This design was run with modified .lib files in place of the original ASAP7 PDK's. Gate delays, capacitances and power were changed (see the excerpt below), so these are not the results of the original ASAP7. The PDK's .lef, .gds and wire RC files are unchanged.

### src/rtl/sprite_spawn_pkg.sv
// Shared helpers for the sprite trajectory generator: step-index sizing and
// the elaboration-time check on the step count.
package sprite_spawn_pkg;

    // k runs 0..STEP inclusive, so it needs one bit beyond log2(STEP).
    function automatic int k_width(input int step);
        return $clog2(step) + 1;
    endfunction

    function automatic bit step_ok(input int step);
        return (step >= 2) && ((step & (step - 1)) == 0);
    endfunction

    localparam int DEFAULT_OFFSET_W = 12;
    localparam int DEFAULT_STEP     = 32;

endpackage

### src/rtl/sprite_spawn_axis_lerp.sv
// One axis of the trajectory: SRC + floor((DST-SRC)*k / STEP), wrapped to W bits.
module axis_lerp
    import sprite_spawn_pkg::*;
#(
    parameter int                    W    = DEFAULT_OFFSET_W,
    parameter logic signed [W-1:0]   SRC  = '0,
    parameter logic signed [W-1:0]   DST  = '0,
    parameter int                    STEP = DEFAULT_STEP,
    parameter int                    KW   = k_width(STEP)
) (
    input  logic [KW-1:0] i_k,
    output logic [W-1:0]  o_offset
);

    localparam int L  = $clog2(STEP);
    localparam int PW = W + L + 2;

    logic signed [W:0]    w_delta;
    logic signed [PW-1:0] w_delta_ext;
    logic signed [PW-1:0] w_k_ext;
    logic signed [PW-1:0] w_prod;

    assign w_delta     = {DST[W-1], DST} - {SRC[W-1], SRC};
    assign w_delta_ext = PW'(w_delta);
    assign w_k_ext     = $signed(PW'(i_k));
    assign w_prod      = w_delta_ext * w_k_ext;

    // Arithmetic shift floors toward minus infinity for negative deltas.
    assign o_offset = SRC + W'(w_prod >>> L);

endmodule

### src/rtl/sprite_spawn.sv
// Spawn controller: on en while idle, steps k from 0 to STEP one clock at a
// time and presents the interpolated (h,v) offset pair for a sprite layer.
module sprite_spawn
    import sprite_spawn_pkg::*;
#(
    parameter int                         HWIDTH = 12,
    parameter int                         VWIDTH = 12,
    parameter logic signed [HWIDTH-1:0]   HSRC   = '0,
    parameter logic signed [VWIDTH-1:0]   VSRC   = '0,
    parameter logic signed [HWIDTH-1:0]   HDST   = '0,
    parameter logic signed [VWIDTH-1:0]   VDST   = '0,
    parameter int                         STEP   = 32
) (
    input  logic              clk,
    input  logic              rst_n,
    input  logic              en,
    output logic [HWIDTH-1:0] hoffset,
    output logic [VWIDTH-1:0] voffset,
    output logic              active
);

    localparam int            KW     = k_width(STEP);
    localparam logic [KW-1:0] STEP_K = KW'(STEP);

    generate
        if (!step_ok(STEP)) begin : g_bad_step
            $error("sprite_spawn: STEP must be a power of two and at least 2");
        end
    endgenerate

    logic          r_active;
    logic [KW-1:0] r_k;
    logic          w_active_next;
    logic [KW-1:0] w_k_next;

    always_ff @(posedge clk or negedge rst_n) begin
        if (!rst_n) begin
            r_active <= 1'b0;
            r_k      <= '0;
        end else begin
            r_active <= w_active_next;
            r_k      <= w_k_next;
        end
    end

    // k is held at 0 whenever idle, so the lerp parks the outputs at the source.
    always_comb begin
        w_active_next = r_active;
        w_k_next      = r_k;
        if (r_active) begin
            if (r_k == STEP_K) begin
                w_active_next = 1'b0;
                w_k_next      = '0;
            end else begin
                w_k_next = r_k + 1'b1;
            end
        end else if (en) begin
            w_active_next = 1'b1;
            w_k_next      = '0;
        end
    end

    assign active = r_active;

    axis_lerp #(
        .W    (HWIDTH),
        .SRC  (HSRC),
        .DST  (HDST),
        .STEP (STEP),
        .KW   (KW)
    ) u_h_lerp (
        .i_k      (r_k),
        .o_offset (hoffset)
    );

    axis_lerp #(
        .W    (VWIDTH),
        .SRC  (VSRC),
        .DST  (VDST),
        .STEP (STEP),
        .KW   (KW)
    ) u_v_lerp (
        .i_k      (r_k),
        .o_offset (voffset)
    );

endmodule

### config.mk
export PLATFORM = asap7
export DESIGN_NAME = sprite_spawn
export DESIGN_NICKNAME = d
export VERILOG_FILES = /design/src/rtl/sprite_spawn_pkg.sv /design/src/rtl/sprite_spawn_axis_lerp.sv /design/src/rtl/sprite_spawn.sv
export SDC_FILE = /design/constraint.sdc
export NUM_CORES = 1
export LEC_CHECK = 0
export BUFFER_PORTS_ARGS = -buffer_cell BUFx2_ASAP7_75t_R
export CORE_MARGIN = 2
export CORE_UTILIZATION = 45
export CORNER = WC
export CTS_CLUSTER_DIAMETER = 5
export CTS_CLUSTER_SIZE = 30
export DETAILED_ROUTE_END_ITERATION = 12
export PLACE_DENSITY = 0.79
export SLEW_MARGIN = 40
export SYNTH_ARGS = -nofsm -noshare
export SYNTH_HDL_FRONTEND = slang
export SYNTH_SLANG_ARGS = --single-unit
export WC_NLDM_LIB_FILES = /design/modified/asap7sc7p5t_AO_RVT_SS_nldm_211120.lib /design/modified/asap7sc7p5t_INVBUF_RVT_SS_nldm_220122.lib /design/modified/asap7sc7p5t_OA_RVT_SS_nldm_211120.lib /design/modified/asap7sc7p5t_SIMPLE_RVT_SS_nldm_211120.lib /design/modified/asap7sc7p5t_SEQ_RVT_SS_nldm_220123.lib
### constraint.sdc
# times in ps, capacitances in fF
create_clock -name clk -period 370 [get_ports clk]
set_clock_uncertainty 15 [all_clocks]
set_input_delay 74 -clock clk [delete_from_list [all_inputs] [get_ports clk]]
set_output_delay 74 -clock clk [all_outputs]
set_load 1 [all_outputs]
### asap7_excerpts/config.mk
# From asap7/config.mk (excerpt)
# A value set with ?= is a default, which the design's own settings replace.
export DONT_USE_CELLS          = *x1p*_ASAP7* *xp*_ASAP7*
export DONT_USE_CELLS          += SDF* ICG*
export IO_PLACER_H             ?= M4
export IO_PLACER_V             ?= M5
export MIN_ROUTING_LAYER       ?= M2
export MIN_CLK_ROUTING_LAYER   ?= M4
export MAX_ROUTING_LAYER       ?= M7
### asap7_excerpts/tech.lef
# From asap7/lef/asap7_tech_1x_201209.lef (excerpt)
LAYER M1
  TYPE ROUTING ;
  DIRECTION VERTICAL ;
  PITCH 0.036 ;
  WIDTH 0.018 ;
END M1
LAYER M2
  TYPE ROUTING ;
  DIRECTION HORIZONTAL ;
  WIDTH 0.018 ;
  PITCH 0.045 0.036 ;
END M2
LAYER M3
  TYPE ROUTING ;
  DIRECTION VERTICAL ;
  PITCH 0.036 ;
  WIDTH 0.018 ;
END M3
LAYER M4
  TYPE ROUTING ;
  DIRECTION HORIZONTAL ;
  PITCH 0.048 ;
  WIDTH 0.024 ;
END M4
LAYER M5
  TYPE ROUTING ;
  DIRECTION VERTICAL ;
  PITCH 0.048 ;
  WIDTH 0.024 ;
END M5
LAYER M6
  TYPE ROUTING ;
  DIRECTION HORIZONTAL ;
  PITCH 0.064 ;
  WIDTH 0.032 ;
END M6
LAYER M7
  TYPE ROUTING ;
  DIRECTION VERTICAL ;
  PITCH 0.064 ;
  WIDTH 0.032 ;
  TYPE ROUTING ;
  DIRECTION VERTICAL ;
END M7
# From asap7/lef/asap7sc7p5t_28_R_1x_220121a.lef (excerpt)
SITE asap7sc7p5t
  CLASS CORE ;
  SIZE 0.054 BY 0.270 ;
END asap7sc7p5t
### asap7_excerpts/setRC.tcl
# From asap7/setRC.tcl (excerpt)
# kohm/um and fF/um, for estimates until the routed wires are extracted.
set_layer_rc -layer M2 -resistance 4.62311E-02 -capacitance 1.84542E-01
set_layer_rc -layer M3 -resistance 3.63251E-02 -capacitance 1.53955E-01
set_layer_rc -layer M4 -resistance 2.03083E-02 -capacitance 1.89434E-01
set_layer_rc -layer M5 -resistance 1.93005E-02 -capacitance 1.71593E-01
set_layer_rc -layer M6 -resistance 1.18619E-02 -capacitance 1.76146E-01
set_layer_rc -layer M7 -resistance 1.25311E-02 -capacitance 1.47030E-01
set_wire_rc -signal -resistance 3.23151E-02 -capacitance 1.73323E-01
set_wire_rc -clock -resistance 5.13971E-02 -capacitance 1.44549E-01
### asap7_excerpts/modified/cells.lib
/* modified .lib (not the original values) */
/* Excerpt of the modified library that the flow read. Cells: for some kinds of gate, the type with
   the most instances after synthesis of run 1. It also covers part of the worst setup path after
   synthesis of run 1. Delay tables are given for some arcs of that path, cut to the rows and
   columns near its slews and loads. The other tables are samples, cut to their first index points.
   All files have the units and conditions of the first. Everything else is left out. */
/* /design/modified/asap7sc7p5t_AO_RVT_SS_nldm_211120.lib (modified) */
library (asap7sc7p5t_AO_RVT_SS_nldm_211120) {
  delay_model : table_lookup;
  capacitive_load_unit (1,ff);
  leakage_power_unit : "1pW";
  time_unit : "1ps";
  voltage_unit : "1V";
  nom_voltage : 0.63;
  lu_table_template (delay_template_7x7_x1) {
    variable_1 : input_net_transition;
    variable_2 : total_output_net_capacitance;
  }
  power_lut_template (power_template_7x7_x1) {
    variable_1 : input_transition_time;
    variable_2 : total_output_net_capacitance;
  }
  cell (AO21x1_ASAP7_75t_R) {
    area : 0.08748;
    leakage_power () {
      value : 1084.99;
    }
    pin (Y) {
      direction : output;
      function : "(A1 * A2) + (B)";
      timing () {
        related_pin : "A1";
        timing_sense : positive_unate;
        timing_type : combinational;
        cell_rise (delay_template_7x7_x1) {
          index_1 ("5, 10");
          index_2 ("0.72, 1.44, 2.88");
          values ( \
            "19.6243, 23.8002, 31.4939", \
            "20.6286, 24.807, 32.4995" \
          );
        }
      }
      internal_power () {
        related_pin : "B";
        when : "(!A1 * !A2)";
        rise_power (power_template_7x7_x1) {
          index_1 ("5, 10, 20");
          index_2 ("0.72, 1.44, 2.88");
          values ( \
            "0.0718336, 0.0741901, 0.075991", \
            "0.0697529, 0.0722005, 0.0741716", \
            "0.0659271, 0.0680928, 0.0705451" \
          );
        }
      }
    }
    pin (A1) {
      direction : input;
      capacitance : 0.746034;
    }
    pin (A2) {
      direction : input;
      capacitance : 0.765965;
    }
    pin (B) {
      direction : input;
      capacitance : 0.767254;
    }
  }
}
/* /design/modified/asap7sc7p5t_INVBUF_RVT_SS_nldm_220122.lib (modified) */
library (asap7sc7p5t_INVBUF_RVT_SS_nldm_211120) {
  lu_table_template (delay_template_7x7_x1) {
    variable_1 : input_net_transition;
    variable_2 : total_output_net_capacitance;
  }
  power_lut_template (power_template_7x7_x1) {
    variable_1 : input_transition_time;
    variable_2 : total_output_net_capacitance;
  }
  cell (BUFx2_ASAP7_75t_R) {
    area : 0.0729;
    leakage_power () {
      value : 2055.63;
    }
    pin (Y) {
      direction : output;
      function : "A";
      timing () {
        related_pin : "A";
        timing_sense : positive_unate;
        timing_type : combinational;
        cell_rise (delay_template_7x7_x1) {
          index_1 ("5, 10");
          index_2 ("1.44, 2.88");
          values ( \
            "20.0138, 24.3579", \
            "21.5694, 25.933" \
          );
        }
      }
      internal_power () {
        related_pin : "A";
        rise_power (power_template_7x7_x1) {
          index_1 ("5, 10, 20");
          index_2 ("1.44, 2.88, 5.76");
          values ( \
            "0.113655, 0.118832, 0.122883", \
            "0.112084, 0.117087, 0.121182", \
            "0.108627, 0.112867, 0.117189" \
          );
        }
      }
    }
    pin (A) {
      direction : input;
      capacitance : 0.541955;
    }
  }
  cell (INVx1_ASAP7_75t_R) {
    area : 0.04374;
    leakage_power () {
      value : 572.798;
    }
    pin (Y) {
      direction : output;
      function : "!A";
      timing () {
        related_pin : "A";
        timing_sense : negative_unate;
        timing_type : combinational;
        cell_fall (delay_template_7x7_x1) {
          index_1 ("20, 40, 80, 160");
          index_2 ("0.72, 1.44");
          values ( \
            "13.3213, 17.2632", \
            "17.9629, 23.5335", \
            "24.2246, 32.2549", \
            "32.7812, 43.8698" \
          );
        }
      }
    }
    pin (A) {
      direction : input;
      capacitance : 0.729245;
    }
  }
}
/* /design/modified/asap7sc7p5t_OA_RVT_SS_nldm_211120.lib (modified) */
library (asap7sc7p5t_OA_RVT_SS_nldm_211120) {
  lu_table_template (delay_template_7x7_x1) {
    variable_1 : input_net_transition;
    variable_2 : total_output_net_capacitance;
  }
  cell (OA21x2_ASAP7_75t_R) {
    area : 0.10206;
    leakage_power () {
      value : 1422.54;
    }
    pin (Y) {
      direction : output;
      function : "(A1 * B) + (A2 * B)";
      timing () {
        related_pin : "A2";
        timing_sense : positive_unate;
        timing_type : combinational;
        cell_fall (delay_template_7x7_x1) {
          index_1 ("20, 40");
          index_2 ("1.44, 2.88");
          values ( \
            "51.5164, 58.2994", \
            "59.455, 66.2039" \
          );
        }
      }
    }
    pin (A1) {
      direction : input;
      capacitance : 0.630996;
    }
    pin (A2) {
      direction : input;
      capacitance : 0.667797;
    }
    pin (B) {
      direction : input;
      capacitance : 0.653878;
    }
  }
}
/* /design/modified/asap7sc7p5t_SIMPLE_RVT_SS_nldm_211120.lib (modified) */
library (asap7sc7p5t_SIMPLE_RVT_SS_nldm_211120) {
  lu_table_template (delay_template_7x7_x1) {
    variable_1 : input_net_transition;
    variable_2 : total_output_net_capacitance;
  }
  cell (AND2x2_ASAP7_75t_R) {
    area : 0.08748;
    leakage_power () {
      value : 1626.09;
    }
    pin (Y) {
      direction : output;
      function : "(A * B)";
      timing () {
        related_pin : "A";
        timing_sense : positive_unate;
        timing_type : combinational;
        cell_rise (delay_template_7x7_x1) {
          index_1 ("5, 10, 20");
          index_2 ("1.44, 2.88, 5.76");
          values ( \
            "35.1312, 42.1754, 54.5823", \
            "36.9015, 43.9423, 56.3579", \
            "40.1538, 47.1726, 59.5844" \
          );
        }
      }
    }
    pin (A) {
      direction : input;
      capacitance : 0.599645;
    }
    pin (B) {
      direction : input;
      capacitance : 0.65712;
    }
  }
  cell (NAND2x1_ASAP7_75t_R) {
    area : 0.08748;
    leakage_power () {
      value : 1040.3;
    }
    pin (Y) {
      direction : output;
      function : "(!A) + (!B)";
      timing () {
        related_pin : "A";
        timing_sense : negative_unate;
        timing_type : combinational;
        cell_rise (delay_template_7x7_x1) {
          index_1 ("5, 10");
          index_2 ("0.72, 1.44");
          values ( \
            "13.2847, 17.497", \
            "14.7439, 18.9924" \
          );
        }
      }
    }
    pin (A) {
      direction : input;
      capacitance : 1.3596;
    }
    pin (B) {
      direction : input;
      capacitance : 1.35893;
    }
  }
  cell (NOR2x1_ASAP7_75t_R) {
    area : 0.08748;
    leakage_power () {
      value : 1447.21;
    }
    pin (Y) {
      direction : output;
      function : "(!A * !B)";
      timing () {
        related_pin : "A";
        timing_sense : negative_unate;
        timing_type : combinational;
        cell_rise (delay_template_7x7_x1) {
          index_1 ("5, 10");
          index_2 ("0.72, 1.44");
          values ( \
            "16.3153, 21.7559", \
            "18.2249, 23.7058" \
          );
        }
      }
    }
    pin (A) {
      direction : input;
      capacitance : 1.29748;
    }
    pin (B) {
      direction : input;
      capacitance : 1.3188;
    }
  }
  cell (OR5x1_ASAP7_75t_R) {
    area : 0.11664;
    leakage_power () {
      value : 1038.82;
    }
    pin (Y) {
      direction : output;
      function : "(A) + (B) + (C) + (D) + (E)";
      timing () {
        related_pin : "C";
        timing_sense : positive_unate;
        timing_type : combinational;
        cell_fall (delay_template_7x7_x1) {
          index_1 ("20, 40");
          index_2 ("0.72, 1.44, 2.88, 5.76");
          values ( \
            "60.311, 66.3873, 75.9947, 91.5788", \
            "63.2214, 69.3159, 78.9304, 94.4658" \
          );
        }
      }
    }
    pin (A) {
      direction : input;
      capacitance : 0.507211;
    }
    pin (B) {
      direction : input;
      capacitance : 0.456476;
    }
    pin (C) {
      direction : input;
      capacitance : 0.454854;
    }
    pin (D) {
      direction : input;
      capacitance : 0.456198;
    }
    pin (E) {
      direction : input;
      capacitance : 0.495254;
    }
  }
  cell (TIEHIx1_ASAP7_75t_R) {
    area : 0.04374;
    leakage_power () {
      value : 0.654542;
    }
    pin (H) {
      direction : output;
      function : "1";
    }
  }
  cell (XNOR2x1_ASAP7_75t_R) {
    area : 0.17496;
    leakage_power () {
      value : 2525.96;
    }
    pin (Y) {
      direction : output;
      function : "(A * B) + (!A * !B)";
      timing () {
        related_pin : "A";
        timing_sense : positive_unate;
        timing_type : combinational;
        when : "B";
        cell_rise (delay_template_7x7_x1) {
          index_1 ("5, 10");
          index_2 ("0.72, 1.44");
          values ( \
            "21.1129, 23.6568", \
            "22.1861, 24.671" \
          );
        }
      }
    }
    pin (A) {
      direction : input;
      capacitance : 1.43489;
    }
    pin (B) {
      direction : input;
      capacitance : 1.44398;
    }
  }
}
/* /design/modified/asap7sc7p5t_SEQ_RVT_SS_nldm_220123.lib (modified) */
library (asap7sc7p5t_SEQ_RVT_SS_nldm_220123) {
  lu_table_template (delay_template_7x7) {
    variable_1 : input_net_transition;
    variable_2 : total_output_net_capacitance;
  }
  power_lut_template (passive_power_template_7x1) {
    variable_1 : input_transition_time;
  }
  cell (DFFASRHQNx1_ASAP7_75t_R) {
    area : 0.37908;
    leakage_power () {
      value : 2322.55;
    }
    pin (QN) {
      direction : output;
      function : "IQN";
      timing () {
        related_pin : "CLK";
        timing_sense : non_unate;
        timing_type : rising_edge;
        cell_rise (delay_template_7x7) {
          index_1 ("5, 10");
          index_2 ("1.44, 2.88, 5.76");
          values ( \
            "81.0356, 94.1137, 115.759", \
            "82.8366, 95.9109, 117.555" \
          );
        }
      }
    }
    pin (CLK) {
      direction : input;
      capacitance : 0.47304;
      internal_power () {
        when : "(!D * !RESETN * !SETN * !QN)";
        rise_power (passive_power_template_7x1) {
          index_1 ("5, 10");
          values ( \
            "0.165569, 0.164343" \
          );
        }
      }
    }
    pin (D) {
      direction : input;
      capacitance : 0.575314;
    }
    pin (RESETN) {
      direction : input;
      capacitance : 0.767387;
    }
    pin (SETN) {
      direction : input;
      capacitance : 1.11879;
    }
    ff (IQN,IQNN) {
      clear : "!SETN";
      clocked_on : "CLK";
      next_state : "!D";
      preset : "!RESETN";
    }
  }
}
(results with the modified .lib)
The excerpt's cells in the synthesized netlist of run 1.
Cells by type: BUFx2 (number 24, total area 1.750 um^2); DFFASRHQNx1 (number 7, total area 2.654 um^2); INVx1 (number 6, total area 0.262 um^2); AO21x1 (number 4, total area 0.350 um^2); AND2x2 (number 3, total area 0.262 um^2); NAND2x1 (number 3, total area 0.262 um^2); OR5x1 (number 2, total area 0.233 um^2); NOR2x1 (number 2, total area 0.175 um^2); XNOR2x1 (number 1, total area 0.175 um^2); OA21x2 (number 1, total area 0.102 um^2); TIEHIx1 (number 1, total area 0.044 um^2); types not in the excerpt (9) (number 13, total area 1.371 um^2); all cells (number 67, total area 7.640 um^2).

Slew, load and delay along the worst setup path after synthesis of run 1. OpenSTA, ideal clock, no wires.

Path type: reg2reg. Launch clock arrival: 0.0 ps.

Arc by arc: DFFASRHQNx1 (pins CLK -> QN, edge in and out rise -> rise, input transition 0.0 ps, fanout 5, load 3.95 fF, cell delay 100.3 ps, output arrival 100.3 ps); INVx1 (pins A -> Y, edge in and out rise -> fall, input transition 74.2 ps, fanout 2, load 1.13 fF, cell delay 27.7 ps, output arrival 128.0 ps); OR5x1 (pins C -> Y, edge in and out fall -> fall, input transition 29.1 ps, fanout 3, load 1.95 fF, cell delay 71.2 ps, output arrival 199.1 ps); OA21x2 (pins A2 -> Y, edge in and out fall -> fall, input transition 33.9 ps, fanout 1, load 0.57 fF, cell delay 53.0 ps, output arrival 252.1 ps).

Arrival: 252.1 ps. Data required time: 342.4 ps. Slack: 90.3 ps.

(results with the modified .lib)
==> results of run 1 <==
==> layout make-up <==
| cell class | count | area, µm² | share of cell area [%] |
|---|---|---|---|
| tap | 28 | 0.816 | 9.81 |
| timing repair buffer | 4 | 0.292 | 3.50 |
| inverter | 7 | 0.321 | 3.85 |
| clock buffer | 4 | 0.292 | 3.50 |
| multi-input combinational | 25 | 2.60 | 31.2 |
| sequential | 7 | 2.65 | 31.9 |
| tie | 31 | 1.36 | 16.3 |
==> cell families (layout without fill, tap and decap cells) <==
kind of cell | count (synthesis) | after routing | synth area share, %
xor+xnor | 3 | 3 | 6.49
buf+inv | 33 | 15 | 30.2
other cells | 2 | 31 | 1.15
compound gates | 8 | 8 | 10.5
flops | 7 | 7 | 34.7
simple gates | 14 | 14 | 17.0
==> registers in the layout, indices dropped and copies added, names as in the netlist <==
| name | count |
|---|---|
| r_k | 6 |
| active | 1 |
==> layer usage <==
layer  track usage (%)  up-vias  routed length (µm)
M1                   -      180                   -
M2                4.89      255                  53
M3                5.39       39                  74
M4                2.70       18                  16
M5                1.43        0                  10
M6                   0        0                   0
M7                   0        -                   0
==> worst max-delay path, cell delays in order (launching register included) <==
cell and delay [ps]:
DFFASRHQNx1 100, INVx2 44, BUFx2 34
==> synth_stat cells <==
cell | count | area [µm²]
AO21x1 | 4 | 0.350
OR4x1 | 1 | 0.102
AO32x1 | 3 | 0.350
BUFx3 | 1 | 0.0875
OA21x2 | 1 | 0.102
NAND2x1 | 3 | 0.262
TIEHIx1 | 1 | 0.0437
AND3x1 | 3 | 0.262
INVx2 | 1 | 0.0583
NOR2x1 | 2 | 0.175
XOR2x2 | 1 | 0.160
BUFx6f | 1 | 0.146
INVx1 | 6 | 0.262
BUFx2 | 24 | 1.75
DFFASRHQNx1 | 7 | 2.65
AND2x2 | 3 | 0.262
OR5x1 | 2 | 0.233
XNOR2x2 | 1 | 0.160
XNOR2x1 | 1 | 0.175
TIELOx1 | 1 | 0.0437
==> power breakdown <==
group / switching, mW / internal (mW) / total, mW
logic: 0.0205 / 0.0205 / 0.0410
registers: 0.0126 / 0.0240 / 0.0366
clock network: 0.00663 / 0.00704 / 0.0137
total: 0.0397 / 0.0515 / 0.0913
==> metrics by stage <==
| step | util, % | instances |
|---|---|---|
| global placement | 52.5 | 102 |
| detailed placement | 52.5 | 102 |
| global route | 54.4 | 106 |
| CTS | 54.4 | 106 |
| finish | 54.4 | 106 |
| floorplan | - | 96 |
==> path summary, 6_finish.rpt <==
check	startpoint	to	slack (ps)	depth (start not counted)
max	active	active	58	2
min	rst_n	r_k[5]	7	1
max reg2reg	r_k[0]	active	64	3
min reg2reg	r_k[4]	r_k[4]	112	2
max in group asynchronous	rst_n	r_k[3]	317	1
min in group clk	en	r_k[5]	67	3
==> metrics.txt, run 1 <==
ant diodes 0; commonest cells after routing, fill and taps aside TIELOx1 (24), BUFx2 (8), DFFASRHQNx1 (7), TIEHIx1 (7), INVx1 (6); Seq/Total Area, Yosys 34.7%; post-route cell area 8.33 µm²; Power per Cell Area 11000 nW/µm²; Power Total 91.3 µW; clk slew on worst S/H paths 19 ps; drt pass-1 iters 2; # hold bufs at CTS 0; Clock Latency Late Sink 45 ps; max-slew violation count 0; critical path class flip-flop to primary output; initial core utilization 49.9%; DR WL/cell 1.46 µm; setup ws final 57.8 ps; starting DRC count in detailed routing 5; Fill cells 85; Routed WL 155 µm; cell row count 14; crit path capture type primary output; chip height 8.12 µm; total number of vias 492; Hold Path Class primary input to async pin; most common cell after layout, fill and taps aside TIELOx1; Max-Cap Viols 0; Final Hold Vio Count 0; Worst EP arrival 223 ps; HPWL Detailed 136 µm; endpoints failing setup 0; detail-routed via count per cell 4.64; H-tree levels 1; crit start category flip-flop; placed inst area 8.03 µm²; Max-slew headroom 65.0%; mapped cell area 7.64 µm²; RSZ-0062 raised after global routing false; largest net degree at the start of global routing 9; run status completed; CP max FO 8; clock tree from TritonCTS done; Root Buffer BUFx2; fin crit share 84.4%; Synth cell types 20; total CTS buffers 3; Layout area overhead 8.97%; Post-CTS Resized 0; Avg Cell Area, Syn 0.114 µm²; Yosys reg bits 7; maximum clock path buffer count 2; Routability Congestion 0.499; Port Buf Inserts 3; Max Fclk 3200 MHz; vias in the first global route 466; DIE AREA 65.9 µm²; total track usage 2.91%; grt ovf 0; CTS Sinks 7; # DRC 0; number of synthesis warnings 1; Final ANT Viol Nets 0; Final #Nets 82; gate count after technology mapping 67; core area 15.3 µm²; worst-margin pin slew 112 ps; Hold WS 7.31 ps; Ports 28; required time worst endpoint 281 ps; Final Critical Period 312 ps; Setup TNS 0 ps; leakage 47.0 nW; post-placement setup slack 70.0 ps; first-pass GRT wire length 235 µm; Worst VDD drop 0.00208 V; Post-CTS Setup Inserts 0; Die Width 8.12 µm; share of cells above drive strength 1 19.2%
No activity file was read; power rests on OpenSTA's default activity.
==> run 2, diff against run 1 <==
- ABC_AREA: unset -> 1
- PLACE_DENSITY: 0.79 -> 0.78
- clock period: 370 -> 300 ps (I/O delays scaled with it)
(results with the modified .lib)
==> run 2 against run 1 <==
Die area rose by 5.2%. Utilization rose by 1.8 points. Power increased by 60%. Sequential share of layout area is 4.5 points lower. Register-to-register slack lost 55 ps. Flip-flop and latch count did not move. Critical path depth rose by 1. Non-clock buffer count grew 7. Combinational power is 130% higher. Worst setup slack worse by 49 ps. Critical path type unchanged. Largest cell class is now multi-input gates. Largest power group unchanged.
==> metrics.txt, run 2 <==
Worst VDD drop 0.00480 V; Hold Path Class primary input to async pin; leakage 63.7 nW; Die Width 8.33 µm; total CTS buffers 3; Max-slew headroom 79.1%; CP max FO 6; post-placement setup slack 13.5 ps; Final Hold Vio Count 0; RSZ-0062 raised after global routing false; core area 17.3 µm²; asr flop ratio synth 100%; xor-xnor portion of the synthesized cell area 1.90%; endpoints failing setup 0; R2R depth 5; fin crit share 97.1%; Port Buf Inserts 3; HPWL Detailed 143 µm; drt pass-1 iters 2; max FFs per register 6; number of synthesis warnings 1; Worst EP arrival 216 ps; Seq/Total Area, Yosys 31.5%; run status completed; largest family of logic cells by synthesized area buffers and inverters; grt ovf 0; Post-CTS Setup Inserts 0; setup ws final 8.80 ps; synth cell count leaders BUFx2 (24), INVx1 (9), DFFASRHQNx1 (7); commonest cells after routing, fill and taps aside TIELOx1 (24), BUFx2 (13), INVx1 (9); gate count after technology mapping 74; Power per Cell Area 15100 nW/µm²; total number of vias 528; Setup TNS 0 ps; H-tree levels 1; mapped cell area 8.43 µm²; CP max stage delay 91 ps; Synth cell types 22; first-pass GRT wire length 261 µm; Clock Latency Late Sink 45 ps; clock tree from TritonCTS done; largest net degree at the start of global routing 8; Root Buffer BUFx2; starting DRC count in detailed routing 28; simple-gate share of the synthesized area 18.5%; Final #Nets 96; max-slew violation count 0; CTS Sinks 7; synth top area cells DFFASRHQNx1 (31%), BUFx2 (21%), AO31x2 (5.5%); Adder-Cell Fraction of Synth Area 0%; share of cells above drive strength 1 26.1%; crit start category flip-flop; critical path class flip-flop to primary output; Routed WL 159 µm; Crit-path slowest cell DFFASRHQNx1; Yosys reg bits 7; final cell count without fillers 122; # DRC 0; Avg Cell Area, Syn 0.114 µm²; worst-margin pin slew 66.7 ps; placed inst area 9.29 µm²; Ports 28; Max-Cap Viols 0; ant diodes 0; DIE AREA 69.3 µm²; clk slew on worst S/H paths 21 ps; Layout area overhead 15.2%; Routability Congestion 0.490; required time worst endpoint 225 ps; crit path capture type primary output; cell row count 15; vias in the first global route 537; Hold WS 11.2 ps; Fill cells 98; post-route cell area 9.71 µm²; DR WL/cell 1.30 µm; Final ANT Viol Nets 0; total track usage 3.09%; main flop type after synthesis DFFASRHQNx1; Biggest register r_k; dpl cells 117; Final Critical Period 291 ps; Synth top area share 31.5%; Max Fclk 3430 MHz; maximum clock path buffer count 2; CP cell instances BUFx6f, INVx4, BUFx2; Compound-Gate Fraction of Synth Area 15.7%; Yosys top cell by area DFFASRHQNx1; most common cell after layout, fill and taps aside TIELOx1; initial core utilization 48.8%; most frequent cell after synthesis BUFx2; chip height 8.33 µm; detail-routed via count per cell 4.33
-- run 2: changes by cell type in the layout (fill, tap and decap cells not counted), moves of 2 or more --
cell,change
OR3x1,+4
AOI21x1,+3
AO32x1,-2
NAND2x1,+2
AND2x2,-3
BUFx2,+5
OR5x1,-2
OR2x2,+2
INVx1,+3
AO31x2,+2
AO21x1,-4
AND3x1,-2
-- run 2: what timing repair did --
| action | in CTS | in global routing |
|---|---|---|
| hold buffers | 1 | 0 |
| endpoints found under the hold margin | 7 | 0 |
| gates resized for setup | 0 | 1 |
| setup endpoints to repair | 0 | 1 |
-- run 2: final timing paths --
kind	start	to	slack (ps)
worst max-delay path	active	active	9
worst min-delay path	rst_n	r_k[1]	11
worst max register to register	r_k[1]	r_k[5]	10
worst min register to register	r_k[0]	r_k[0]	84
max in group asynchronous	rst_n	r_k[4]	243
min in group clk	en	active	44
-- run 2: stage by stage --
stage	power, mW	utilization, %
after global routing	0.154	56.2
after CTS	0.146	55.9
after floorplan	0.120	-
after global placement	0.126	53.8
final	0.146	56.2
after detailed placement	0.128	53.8
-- run 2: layer usage --
metal	vias up	track usage, %	wire [µm]
M6	0	0	0
M4	21	2.04	18
M3	38	5.98	76
M1	208	-	-
M5	0	1.46	11
M2	261	5.66	52
M7	-	0	0
-- run 2: cells by family after synthesis --
logic type / count (synthesis)
compound gates: 9
xor+xnor: 1
buf+inv: 38
flops: 7
other cells: 2
simple gates: 17
-- run 2: worst max-delay path: cells and delay by family, from the launching register on --
family   cells  cell delay, ps
flops        1              91
buf+inv      3              79
-- run 2: final cells by class --
class / instances / area [µm²] / share of cell area (%)
Sequential cell: 7 / 2.65 / 27.3
Inverter: 12 / 0.598 / 6.16
Tie cell: 31 / 1.36 / 14.0
Clock buffer: 4 / 0.292 / 3.00
Tap cell: 30 / 0.875 / 9.01
Timing Repair Buffer: 11 / 0.889 / 9.16
Multi-Input combinational cell: 27 / 3.05 / 31.4
-- run 2: power by group --
part | total (mW) | leakage, nW | internal (mW) | switching [mW]
Clock | 0.0172 | 4.11 | 0.00870 | 0.00853
Sequential | 0.0365 | 9.86 | 0.0291 | 0.00747
Combinational | 0.0925 | 49.8 | 0.0366 | 0.0559
